### src/rtl/gso_pkg.sv
// Shared types and constants for the GSO rotation / angle-extraction blocks.
// Holds the sequencer state encoding, angle scaling constants and a flat-vector slice helper.
package gso_pkg;

  typedef enum logic [1:0] {
    IDLE  = 2'd0,
    ISSUE = 2'd1,
    WAIT  = 2'd2,
    DONE  = 2'd3
  } gso_state_t;

  // Angles are two's complement with +/-pi at +/-2^(ANGLE_WIDTH-1).
  localparam int GSO_ANGLE_WIDTH = 16;
  localparam int ANGLE_PI        = 2 ** (GSO_ANGLE_WIDTH - 1);
  localparam int ANGLE_HALF_PI   = ANGLE_PI / 2;

  // Widest flat vector the slice helper accepts.
  localparam int FLAT_MAX = 512;

  // Element idx of a flat vector whose elements are width bits wide; caller truncates.
  function automatic logic [31:0] elem_slice(input logic [FLAT_MAX-1:0] flat,
                                             input int idx,
                                             input int width);
    logic [FLAT_MAX-1:0] sh;
    sh = flat >> (idx * width);
    return sh[31:0];
  endfunction

endpackage

### src/rtl/gso_angle_extract.sv
// Extracts N_DIM-1 hyperspherical angles and the norm of one vector using a shared vectoring CORDIC.
// Per-stage latency 2+L (L = CORDIC latency); optional GSO_VEC_WATCHDOG_EN adds a WAIT timeout and sticky err.
module gso_angle_extract
  import gso_pkg::*;
#(
  parameter int DATA_WIDTH  = 16,
  parameter int ANGLE_WIDTH = 16,
  parameter int N_DIM       = 7
`ifdef GSO_VEC_WATCHDOG_EN
  ,
  parameter int WDOG_CYCLES = 64
`endif
) (
  input  logic                             clk,
  input  logic                             rst,
  input  logic                             en,
  input  logic [DATA_WIDTH*N_DIM-1:0]      w_in_flat,
  input  logic                             cordic_vec_opvld,
  input  logic [DATA_WIDTH-1:0]            cordic_vec_xout,
  input  logic [ANGLE_WIDTH-1:0]           vec_angle_out,
  output logic                             cordic_vec_en,
  output logic [DATA_WIDTH-1:0]            cordic_vec_xin,
  output logic [DATA_WIDTH-1:0]            cordic_vec_yin,
  output logic                             cordic_vec_angle_calc_en,
  output logic [ANGLE_WIDTH*(N_DIM-1)-1:0] thetas_out_flat,
  output logic [DATA_WIDTH-1:0]            norm_out,
  output logic                             busy,
  output logic                             done
`ifdef GSO_VEC_WATCHDOG_EN
  ,
  output logic                             err
`endif
);

  localparam int JW = (N_DIM > 2) ? $clog2(N_DIM - 1) : 1;
  localparam logic [JW-1:0] J_LAST = JW'(N_DIM - 2);

  gso_state_t                    state;
  logic [JW-1:0]                 j;
  logic [DATA_WIDTH*N_DIM-1:0]   w_lat;
  logic [DATA_WIDTH-1:0]         r;
  logic [DATA_WIDTH-1:0]         elem_x;
  logic [DATA_WIDTH-1:0]         elem_y;
  logic [DATA_WIDTH-1:0]         mag_sat;

`ifdef GSO_VEC_WATCHDOG_EN
  localparam int WDW = $clog2(WDOG_CYCLES + 1);
  logic [WDW-1:0] wdog_cnt;
`endif

  assign elem_x = DATA_WIDTH'(elem_slice(FLAT_MAX'(w_lat), 0, DATA_WIDTH));
  assign elem_y = DATA_WIDTH'(elem_slice(FLAT_MAX'(w_lat), int'(j) + 1, DATA_WIDTH));

  // The CORDIC magnitude is unsigned; anything past the signed range clamps to max positive.
  assign mag_sat = cordic_vec_xout[DATA_WIDTH-1] ? {1'b0, {(DATA_WIDTH-1){1'b1}}}
                                                 : cordic_vec_xout;

  always_ff @(posedge clk) begin
    if (rst) begin
      state                    <= IDLE;
      j                        <= '0;
      w_lat                    <= '0;
      r                        <= '0;
      cordic_vec_en            <= 1'b0;
      cordic_vec_angle_calc_en <= 1'b0;
      cordic_vec_xin           <= '0;
      cordic_vec_yin           <= '0;
      thetas_out_flat          <= '0;
      norm_out                 <= '0;
      busy                     <= 1'b0;
      done                     <= 1'b0;
`ifdef GSO_VEC_WATCHDOG_EN
      wdog_cnt                 <= '0;
      err                      <= 1'b0;
`endif
    end else begin
      cordic_vec_en            <= 1'b0;
      cordic_vec_angle_calc_en <= 1'b0;
      done                     <= 1'b0;
      case (state)
        IDLE: begin
          if (en) begin
            w_lat <= w_in_flat;
            j     <= '0;
            busy  <= 1'b1;
            state <= ISSUE;
`ifdef GSO_VEC_WATCHDOG_EN
            err   <= 1'b0;
`endif
          end
        end
        ISSUE: begin
          cordic_vec_en            <= 1'b1;
          cordic_vec_angle_calc_en <= 1'b1;
          cordic_vec_xin           <= (j == '0) ? elem_x : r;
          cordic_vec_yin           <= elem_y;
          state                    <= WAIT;
`ifdef GSO_VEC_WATCHDOG_EN
          wdog_cnt                 <= '0;
`endif
        end
        WAIT: begin
          if (cordic_vec_opvld) begin
            thetas_out_flat[int'(j)*ANGLE_WIDTH +: ANGLE_WIDTH] <= vec_angle_out;
            r <= mag_sat;
            if (j == J_LAST) begin
              state <= DONE;
            end else begin
              j     <= j + 1'b1;
              state <= ISSUE;
            end
          end
`ifdef GSO_VEC_WATCHDOG_EN
          // Timeout abandons the vector: thetas not yet written keep their old values.
          else if (wdog_cnt == WDW'(WDOG_CYCLES)) begin
            err   <= 1'b1;
            done  <= 1'b1;
            busy  <= 1'b0;
            state <= IDLE;
          end else begin
            wdog_cnt <= wdog_cnt + 1'b1;
          end
`endif
        end
        DONE: begin
          norm_out <= r;
          done     <= 1'b1;
          busy     <= 1'b0;
          state    <= IDLE;
        end
        default: state <= IDLE;
      endcase
    end
  end

endmodule

### config.mk
export PLATFORM = asap7
export DESIGN_NAME = gso_angle_extract
export DESIGN_NICKNAME = d
export VERILOG_FILES = /design/src/rtl/gso_pkg.sv /design/src/rtl/gso_angle_extract.sv
export SDC_FILE = /design/constraint.sdc
export NUM_CORES = 1
export LEC_CHECK = 0
export ABC_AREA = 1
export BUFFER_PORTS_ARGS = -buffer_cell BUFx2_ASAP7_75t_R
export CAP_MARGIN = 20
export CORE_MARGIN = 1.5
export CORE_UTILIZATION = 50
export CORNER = TC
export DETAILED_ROUTE_END_ITERATION = 10
export PLACE_DENSITY = 0.85
export REMOVE_ABC_BUFFERS = 1
export SLEW_MARGIN = 30
export SYNTH_ARGS = -nofsm -noshare
export SYNTH_HDL_FRONTEND = slang
export SYNTH_SLANG_ARGS = --single-unit
### constraint.sdc
# times in ps, capacitances in fF
create_clock -name clk -period 220 [get_ports clk]
set_input_delay 11 -clock clk [delete_from_list [all_inputs] [get_ports clk]]
set_output_delay 11 -clock clk [all_outputs]
set_load 1 [all_outputs]
== Word-level counts from Yosys, hierarchy flattened ==
Index checks and enable logic that the tools add are counted.

* Bits in registers: 280
* Latch bits: 0
* Memory bits (writable): 0
* Bits in read-only memories: 0
* Input port bits: 148
* Output and inout port bits: 148
* Logic and storage cells: 48
* Memories: 0

* Add/sub/neg operators: 3
* Multiply operators: 0
* Divide/modulo/power cells: 0
* Order comparisons: 0
* Equality and inequality tests: 7
* Shift operators: 3
* Muxes and demuxes: 15
* Bitwise gates (word level): 0
* Reductions and logical operators: 9

{| class="wikitable"
|+ Operators by type and width
! kind !! count
|-
| $shr A112 B8 Y16 || 1
|-
| $bwmux W96 || 1
|-
| $shift A16 B33 Y96 const A || 1
|-
| $shiftx A16 B33 Y96 || 1
|-
| $neg A7 Y33 || 1
|-
| $mux W16 || 1
|-
| $mux W15 || 1
|-
| $mux W3 || 3
|-
| $pmux W2 S4 || 1
|-
| $reduce_and A2 Y1 || 4
|-
| $mux W2 || 3
|-
| $ne A2 B2 Y1 const B || 3
|-
| $pmux W3 S2 || 1
|-
| $add A3 B1 Y4 const B || 1
|-
| $eq A2 B2 Y1 const B || 2
|-
| $reduce_and A4 Y1 || 1
|-
| $reduce_bool A2 Y1 || 2
|-
| $add A3 B1 Y3 const B || 1
|-
| $eq A3 B3 Y1 const B || 1
|-
| $logic_not A3 Y1 || 1
|-
| $mux W1 || 3
|-
| $eq A2 B1 Y1 const B || 1
|-
| $logic_not A2 Y1 || 1
|-
| $pmux W1 S2 || 1
|}

== Logic depth before layout (Yosys ltp) ==
Gate-level depths: netlist of run 1.

* Depth in word-level cells: 4
* Gate-level depth with buffers: 8

== Worst setup path before layout of run 1 ==
Ideal clock, no wire load.

* Kind: reg-to-reg
* Start point: register j[2]
* End point: register thetas_out_flat[85]
* Library setup time: 21.5 ps
* Data arrival time: 203.1 ps
* Setup slack: -4.6 ps
* Stages on the path, launching flop included: 7
* Path buffers: 2
* Path through: DFFHQNx1 -> INVx2 -> BUFx6f -> NAND3x2 -> BUFx2 -> OR3x1 -> AOI21x1

* Longest elaborated chain between the ends: 3
* Elaborated cells between the ends (all ways): 4
* Those cells by class: add/sub: 1; shift: 2; mux: 1

{| class="wikitable"
|+ Ends and longest elaborated chain
! element !! RTL line !! text
|-
| start, declared || gso_angle_extract.sv:39 || <nowiki>logic [JW-1:0] j;</nowiki>
|-
| start signal, assigned || gso_angle_extract.sv:109 || <nowiki>j <= j + 1'b1;</nowiki>
|-
| $neg A7 Y33 (*) || gso_angle_extract.sv:104 || <nowiki>thetas_out_flat[int'(j)*ANGLE_WIDTH +: ANGLE_WIDTH] <= vec_angle_out;</nowiki>
|-
| $shiftx A16 B33 Y96 / $shift A16 B33 Y96 (equally long branches) || gso_angle_extract.sv:104 ||
|-
| $bwmux W96 (*) || gso_angle_extract.sv:104 ||
|-
| end signal, assigned by index || gso_angle_extract.sv:104 ||
|-
| end, declared || gso_angle_extract.sv:25 || <nowiki>output logic [ANGLE_WIDTH*(N_DIM-1)-1:0] thetas_out_flat,</nowiki>
|}

Mark *: on every way between the ends. The rest lies on a longest branch, timed or not.
A chain may end at the register's enable or synchronous reset.

== Final worst setup path of run 1 ==
* Start point: register j[0]
* End point: register cordic_vec_yin[12]

* Longest elaborated chain between the ends: 2

{| class="wikitable"
|+ Ends and longest elaborated chain
! element !! RTL line !! text
|-
| $add A3 B1 Y4 || gso_angle_extract.sv:52 || <nowiki>assign elem_y = DATA_WIDTH'(elem_slice(FLAT_MAX'(w_lat), int'(j) + 1, DATA_WIDTH));</nowiki>
|-
| $shr A112 B8 Y16 || gso_pkg.sv:25 || <nowiki>sh = flat >> (idx * width);</nowiki>
|-
| end signal, assigned || gso_angle_extract.sv:96 || <nowiki>cordic_vec_yin <= elem_y;</nowiki>
|-
| end, declared || gso_angle_extract.sv:23 || <nowiki>output logic [DATA_WIDTH-1:0] cordic_vec_yin,</nowiki>
|}

No other way between the ends.

==> impl_metrics.yaml, run 1 <==
synthesis:
  yosys.area.top_type: "DFFHQNx1"
  synth_area_leaders: "DFFHQNx1 42%, OA21x2 12%, AOI21x1 8.9%"
  ys.flop_type: "DFFHQNx1"
  ys_warn_count: 1
  synth_seq_cells: 278
  synth_area_per_cell_um2: 0.126
  synthArstFlopShare_pct: 0
  synth_top_area_share_pct: 41.9
  yosysUniqueCellTypes: 34
  synthesis.area_um2: 193
  synth_cells: 1531
  seq_area_frac_synth_pct: 41.9
sta:
  holdWs_ps: 4.83
  hold_violations: 0
  max_slew_margin_pct: 53.4
  fin_crit_ps: 239
  finalClockSkew_ps: 10.1
  finalSetupViolations: 243
  grt_setup_unrepaired: "yes"
  worst_pin_slew_ps: 149
  drv_slew: 0
  setup_tns_ps: -2271
  fmax_ghz: 4.18
  worst_slack_ps: -19.4
  finalCritPeriodShare_pct: 109
critical_path:
  cp-start-kind: "flip-flop"
  critPathKind: "flip-flop to flip-flop"
  r2r_cells: 6
  worstReg2RegStart: "j[0]$_SDFFE_PP0P_"
  path_depth: 6
  crit_fanout: 26
  endpoint_kind: "flip-flop"
  required_ps: 300
  crit_top_cell: "AOI21x1"
  slowest_delay_ps: 75
  worstReg2RegEnd: "cordic_vec_yin[12]$_SDFFE_PP0P_"
  crit_chain: "BUFx6f > BUFx10 > OR2x2 > AOI21x1 > AOI21x1 > AOI21x1"
  crit_buf_inv: 2
  slowest_stage: "DFFHQNx3"
  critPathTopFamily: "flip-flops"
  rrSetupSlack_ps: -19
  cp_data_arrival_time_ps: 320
floorplan:
  die_h_um: 22.7
  start_util_pct: 50.7
  row_count: 72
  io_pins: 296
  die_w_um: 22.7
  die_area_um2: 514
  core_um2: 381
clocking:
  clk_path_buf_depth: 3
  cts_buffers: 35
  htree_num_levels: 2
  insertion_delay_ps: 101
  cts_sinks: 278
  tritoncts: "built"
  clockRootBuffer: "BUFx4"
  cts.clk_slew.worst_paths_ps: 16
run:
  max-cap-violations: 0
grt:
  grt_pass1_wl_mm: 8.71
  globalRouteOverflowTotal: 0
  track_usage_pct: 13.3
  grt_pass1_vias: 16500
  grt_max_degree: 52
outcome:
  violations: "negative setup slack"
  status: "complete, but fails checks"
placed_design:
  gp_congestion: 0.570
  dp.final_hpwl_mm: 3.27
  portBuffers: 294
route:
  via_per_inst: 7.01
  routed_wl_mm: 6.69
  post_drt_wl_per_cell_um: 2.58
  first_pass_iters: 4
  num_vias: 18200
  ant_nets: 0
  drt-initial-drc-count: 259
  drcViolationCount: 0
hold_path:
  worstHoldPathType: "input port to flip-flop"
  hold_path_depth: 6
  hold_end: "w_lat[33]$_SDFFE_PP0P_"
  hp-start: "w_in_flat[33]"
layout:
  drive_above_1_share_pct: 57.0
  n_antenna_cell: 0
  syn2layout_area_growth_pct: 45.3
  fin_nets: 2581
  final_util_pct: 73.7
power_and_ir_drop:
  p_leak_nw: 286
  power.total_mw: 3.81
  p_per_area_nw_per_um2: 13600
  irDropWorstVdd_mv: 4.76
-- cells by family after synthesis --
family          count (synthesis)  share of synthesized area, %
compound gates                553                          31.0
buf+inv                       397                          12.0
simple gates                  302                          15.1
flops                         278                          41.9
other cells                     1                        0.0226
-- state kept, by name, summed over array words and instances, names as in the netlist --
signal	cells
w_lat	112
thetas_out_flat	96
cordic_vec_xin	16
cordic_vec_yin	16
norm_out	15
r	15
j	3
state	2
busy	1
cordic_vec_angle_calc_en	1
done	1
-- through the flow --
stage	instance area (µm²)	cells	setup WS, ps
after floorplan	183	1416	-427
after global placement	218	1933	-34.1
after detailed placement	218	1933	-37.9
after CTS	263	2422	-13.2
after global routing	281	2598	-26.8
final	281	2598	-19.4
-- layout by cell type, fill, tap and decap left out, drive strengths merged --
master,count
BUF,1033
INV,284
DFFHQN,278
OA21,225
AOI21,147
NAND2,121
OAI21,99
NOR2,57
AO21,51
AND2,49
OR3,31
AND3,21
OR2,16
OA211,16
AO22,15
NAND3,7
NOR3,3
TIELO,1
-- worst max path at each step --
stage	startpoint	end
floorplan	j[0]$_SDFFE_PP0P_	thetas_out_flat[18]$_SDFFE_PP0P_
global placement	j[0]$_SDFFE_PP0P_	j[2]$_SDFFE_PP0P_
detailed placement	j[0]$_SDFFE_PP0P_	j[2]$_SDFFE_PP0P_
CTS	j[0]$_SDFFE_PP0P_	thetas_out_flat[37]$_SDFFE_PP0P_
global route	state[0]$_SDFFE_PP0P_	cordic_vec_yin[12]$_SDFFE_PP0P_
finish	j[0]$_SDFFE_PP0P_	cordic_vec_yin[12]$_SDFFE_PP0P_
-- synthesized netlist by cell type (2+ instances only) --
cell type    n
NAND3x1      2
AND2x2      47
BUFx5        3
BUFx12f      2
NAND3x2      3
BUFx4        3
NOR3x2       2
BUFx6f      16
AO22x1      15
NAND2x1    115
OA211x2     16
NOR2x2      18
NOR2x1      39
AOI21x1    147
OAI21x1     99
BUFx2       67
DFFHQNx1   278
AND3x1      20
BUFx3       20
OA21x2     225
AO21x1      51
OR2x2       16
INVx4        2
NAND2x2      6
INVx1      275
OR3x1       31
INVx2        3
BUFx4f       4
-- layout make-up --
cell class / count / area [µm²]
fill: 1302 / 100
inverter: 282 / 12.7
tap: 144 / 4.20
multi-input combinational: 858 / 91.7
clock inverter: 2 / 0.146
timing repair buffer: 977 / 82.4
clock buffer: 56 / 8.59
tie: 1 / 0.0437
sequential: 278 / 81.1
-- where the power goes --
| part | switching (mW) | internal [mW] |
|---|---|---|
| Sequential | 0.0408 | 1.62 |
| Clock | 0.567 | 0.733 |
| Combinational | 0.407 | 0.452 |
-- worst register-to-register path: stages, from the launching register on --
cell and delay [ps]:
DFFHQNx3 75, BUFx6f 28, BUFx10 32, OR2x2 38, AOI21x1 15, AOI21x1 14, AOI21x1 17
-- metal layers --
metal  global-route usage, %  wire [µm]  vias to the layer above
M6                         0          0                        0
M3                      28.2       3450                     1676
M7                         0          0                        -
M5                      5.07        408                        0
M1                         -          -                     6660
M4                      4.98        943                      363
M2                      26.6       1890                     9518
-- repair_timing --
action,CTS,global route
endpoints found under the hold margin,246,84
gates cloned,9,19
setup buffers,17,23
pin swaps,37,59
setup endpoints to repair,205,256
hold buffers,405,137
resized for setup,74,86
Power figures use the tool's default switching activity.
==> run 2, diff against run 1 <==
BUFFER_PORTS_ARGS = -buffer_cell BUFx4_ASAP7_75t_R   (was -buffer_cell BUFx2_ASAP7_75t_R)
PLACE_DENSITY = not set   (was 0.85)
PLACE_DENSITY_LB_ADDON = 0.08   (was not set)
==> impl_metrics.yaml, run 2 (synthesis results as in run 1) <==
outcome:
  status: "complete, but fails checks"
  violations: "negative setup slack"
critical_path:
  rrSetupSlack_ps: -16
  critPathKind: "flip-flop to flip-flop"
  r2r_cells: 7
  cp-start-kind: "flip-flop"
  worstReg2RegStart: "j[0]$_SDFFE_PP0P_"
  endpoint_kind: "flip-flop"
  worstReg2RegEnd: "thetas_out_flat[21]$_SDFFE_PP0P_"
  endpoint: "thetas_out_flat[21]$_SDFFE_PP0P_"
  crit_fanout: 8
  cp_data_arrival_time_ps: 316
  worstSetupStartpoint: "j[0]$_SDFFE_PP0P_"
  required_ps: 300
clocking:
  clk_path_buf_depth: 3
  htree_num_levels: 2
  insertion_delay_ps: 99
  cts_buffers: 36
  cts_sinks: 278
  tritoncts: "built"
  clockRootBuffer: "BUFx4"
  cts.clk_slew.worst_paths_ps: 16
layout:
  final_util_pct: 73.8
  mostFrequentLayoutCell: "BUFx2"
  reg_top3: "w_lat (112), thetas_out_flat (96)"
  largest_reg_flops: 112
  drive_above_1_share_pct: 55.0
  n_antenna_cell: 0
  syn2layout_area_growth_pct: 45.4
  fillers: 1791
  final_cell_mix: "471 x BUFx2, 299 x BUFx4, 276 x DFFHQNx1"
  top_register: "w_lat"
  seqCellArea_um2: 81.1
  fin_nets: 2487
  multi_input_area_um2: 90.8
sta:
  finalClockSkew_ps: 9.12
  fmax_ghz: 4.24
  drv_slew: 0
  max_slew_margin_pct: 41.6
  grt_setup_unrepaired: "yes"
  fin_crit_ps: 236
  worst_slack_ps: -15.7
  finalCritPeriodShare_pct: 107
  finalSetupViolations: 242
  worst_pin_slew_ps: 187
  hold_violations: 0
  setup_tns_ps: -1770
route:
  routed_wl_mm: 5.53
  num_vias: 16700
  drcViolationCount: 0
  maxUsedRoutingLayer: "M5"
  wl_m4_um: 622
  wl_m3_mm: 2.71
  post_drt_wl_per_cell_um: 2.20
  ant_nets: 0
  wl_m2_mm: 1.94
  drt-initial-drc-count: 185
  via_per_inst: 6.64
  first_pass_iters: 4
grt:
  grt_max_degree: 52
  globalRouteOverflowTotal: 0
  grt_pass1_vias: 15700
  track_usage_pct: 12.4
  grt_pass1_wl_mm: 8.18
floorplan:
  io_pins: 296
  core_um2: 381
  start_util_pct: 50.7
  die_w_um: 22.7
  die_area_um2: 514
  die_h_um: 22.7
  row_count: 72
placed_design:
  gp_congestion: 0.557
  dp.final_hpwl_mm: 3.34
  dpl_worst_slack_ps: -24.5
  portBuffers: 294
power_and_ir_drop:
  p_leak_nw: 299
  p_per_area_nw_per_um2: 13500
  irDropWorstVdd_mv: 4.71
hold_path:
  worstHoldPathType: "input port to flip-flop"
  hold_path_depth: 5
  hp-start: "w_in_flat[98]"
run:
  max-cap-violations: 0
run 2: how the worst min path moves through the flow:
stage | endpoint | slack [ps]
final | w_lat[98]$_SDFFE_PP0P_ | 6
after CTS | w_lat[7]$_SDFFE_PP0P_ | -8
after detailed placement | thetas_out_flat[74]$_SDFFE_PP0P_ | 47
after global placement | thetas_out_flat[10]$_SDFFE_PP0P_ | 46
after floorplan | j[0]$_SDFFE_PP0P_ | 6
after global routing | w_lat[109]$_SDFFE_PP0P_ | 0.2
run 2: critical path, cell delays in order, from the launching register on:
cell,delay [ps]
DFFHQNx3,73
BUFx6f,28
INVx6,12
NAND2x2,13
NOR3x2,29
BUFx6f,31
OAI21x1,15
NOR2x2,12
run 2: routing by layer:
metal	global-route usage, %	up-vias
M1	-	6478
M2	26.7	8857
M3	25.4	1076
M4	4.47	257
M5	3.52	0
M6	0.0242	0
M7	0.0551	-
run 2: where the power goes:
group | total (mW) | internal [mW] | switching (mW)
combinational | 0.813 | 0.451 | 0.361
sequential | 1.65 | 1.62 | 0.0354
clock | 1.34 | 0.781 | 0.563
run 2: cell type report:
class,count,share of cell area (%)
Multi-Input combinational cell,858,32.3
Inverter,282,4.52
Clock inverter,2,0.0518
Tie cell,1,0.0156
Sequential cell,278,28.8
Clock buffer,64,3.31
Timing Repair Buffer,882,29.5
Tap cell,144,1.49
run 2: repair_timing:
| item | in CTS | in global routing |
|---|---|---|
| setup buffers | 16 | 13 |
| endpoints found under the setup margin | 241 | 252 |
| cloned | 17 | 10 |
| resized for setup | 78 | 54 |
| hold buffers | 407 | 51 |
| pin swaps | 61 | 66 |
| endpoints found under the hold margin | 234 | 51 |
run 2: metrics by stage:
step | total power [mW] | hold slack [ps] | area, µm² | instances
2_1_floorplan | 2.12 | 5.71 | 183 | 1416
3_3_place_gp | 2.30 | 46.3 | 227 | 1934
3_5_place_dp | 2.30 | 46.6 | 227 | 1934
4_1_cts | 3.76 | -8.18 | 273 | 2440
5_1_grt | 3.90 | 0.189 | 281 | 2511
6_report | 3.81 | 5.64 | 281 | 2511
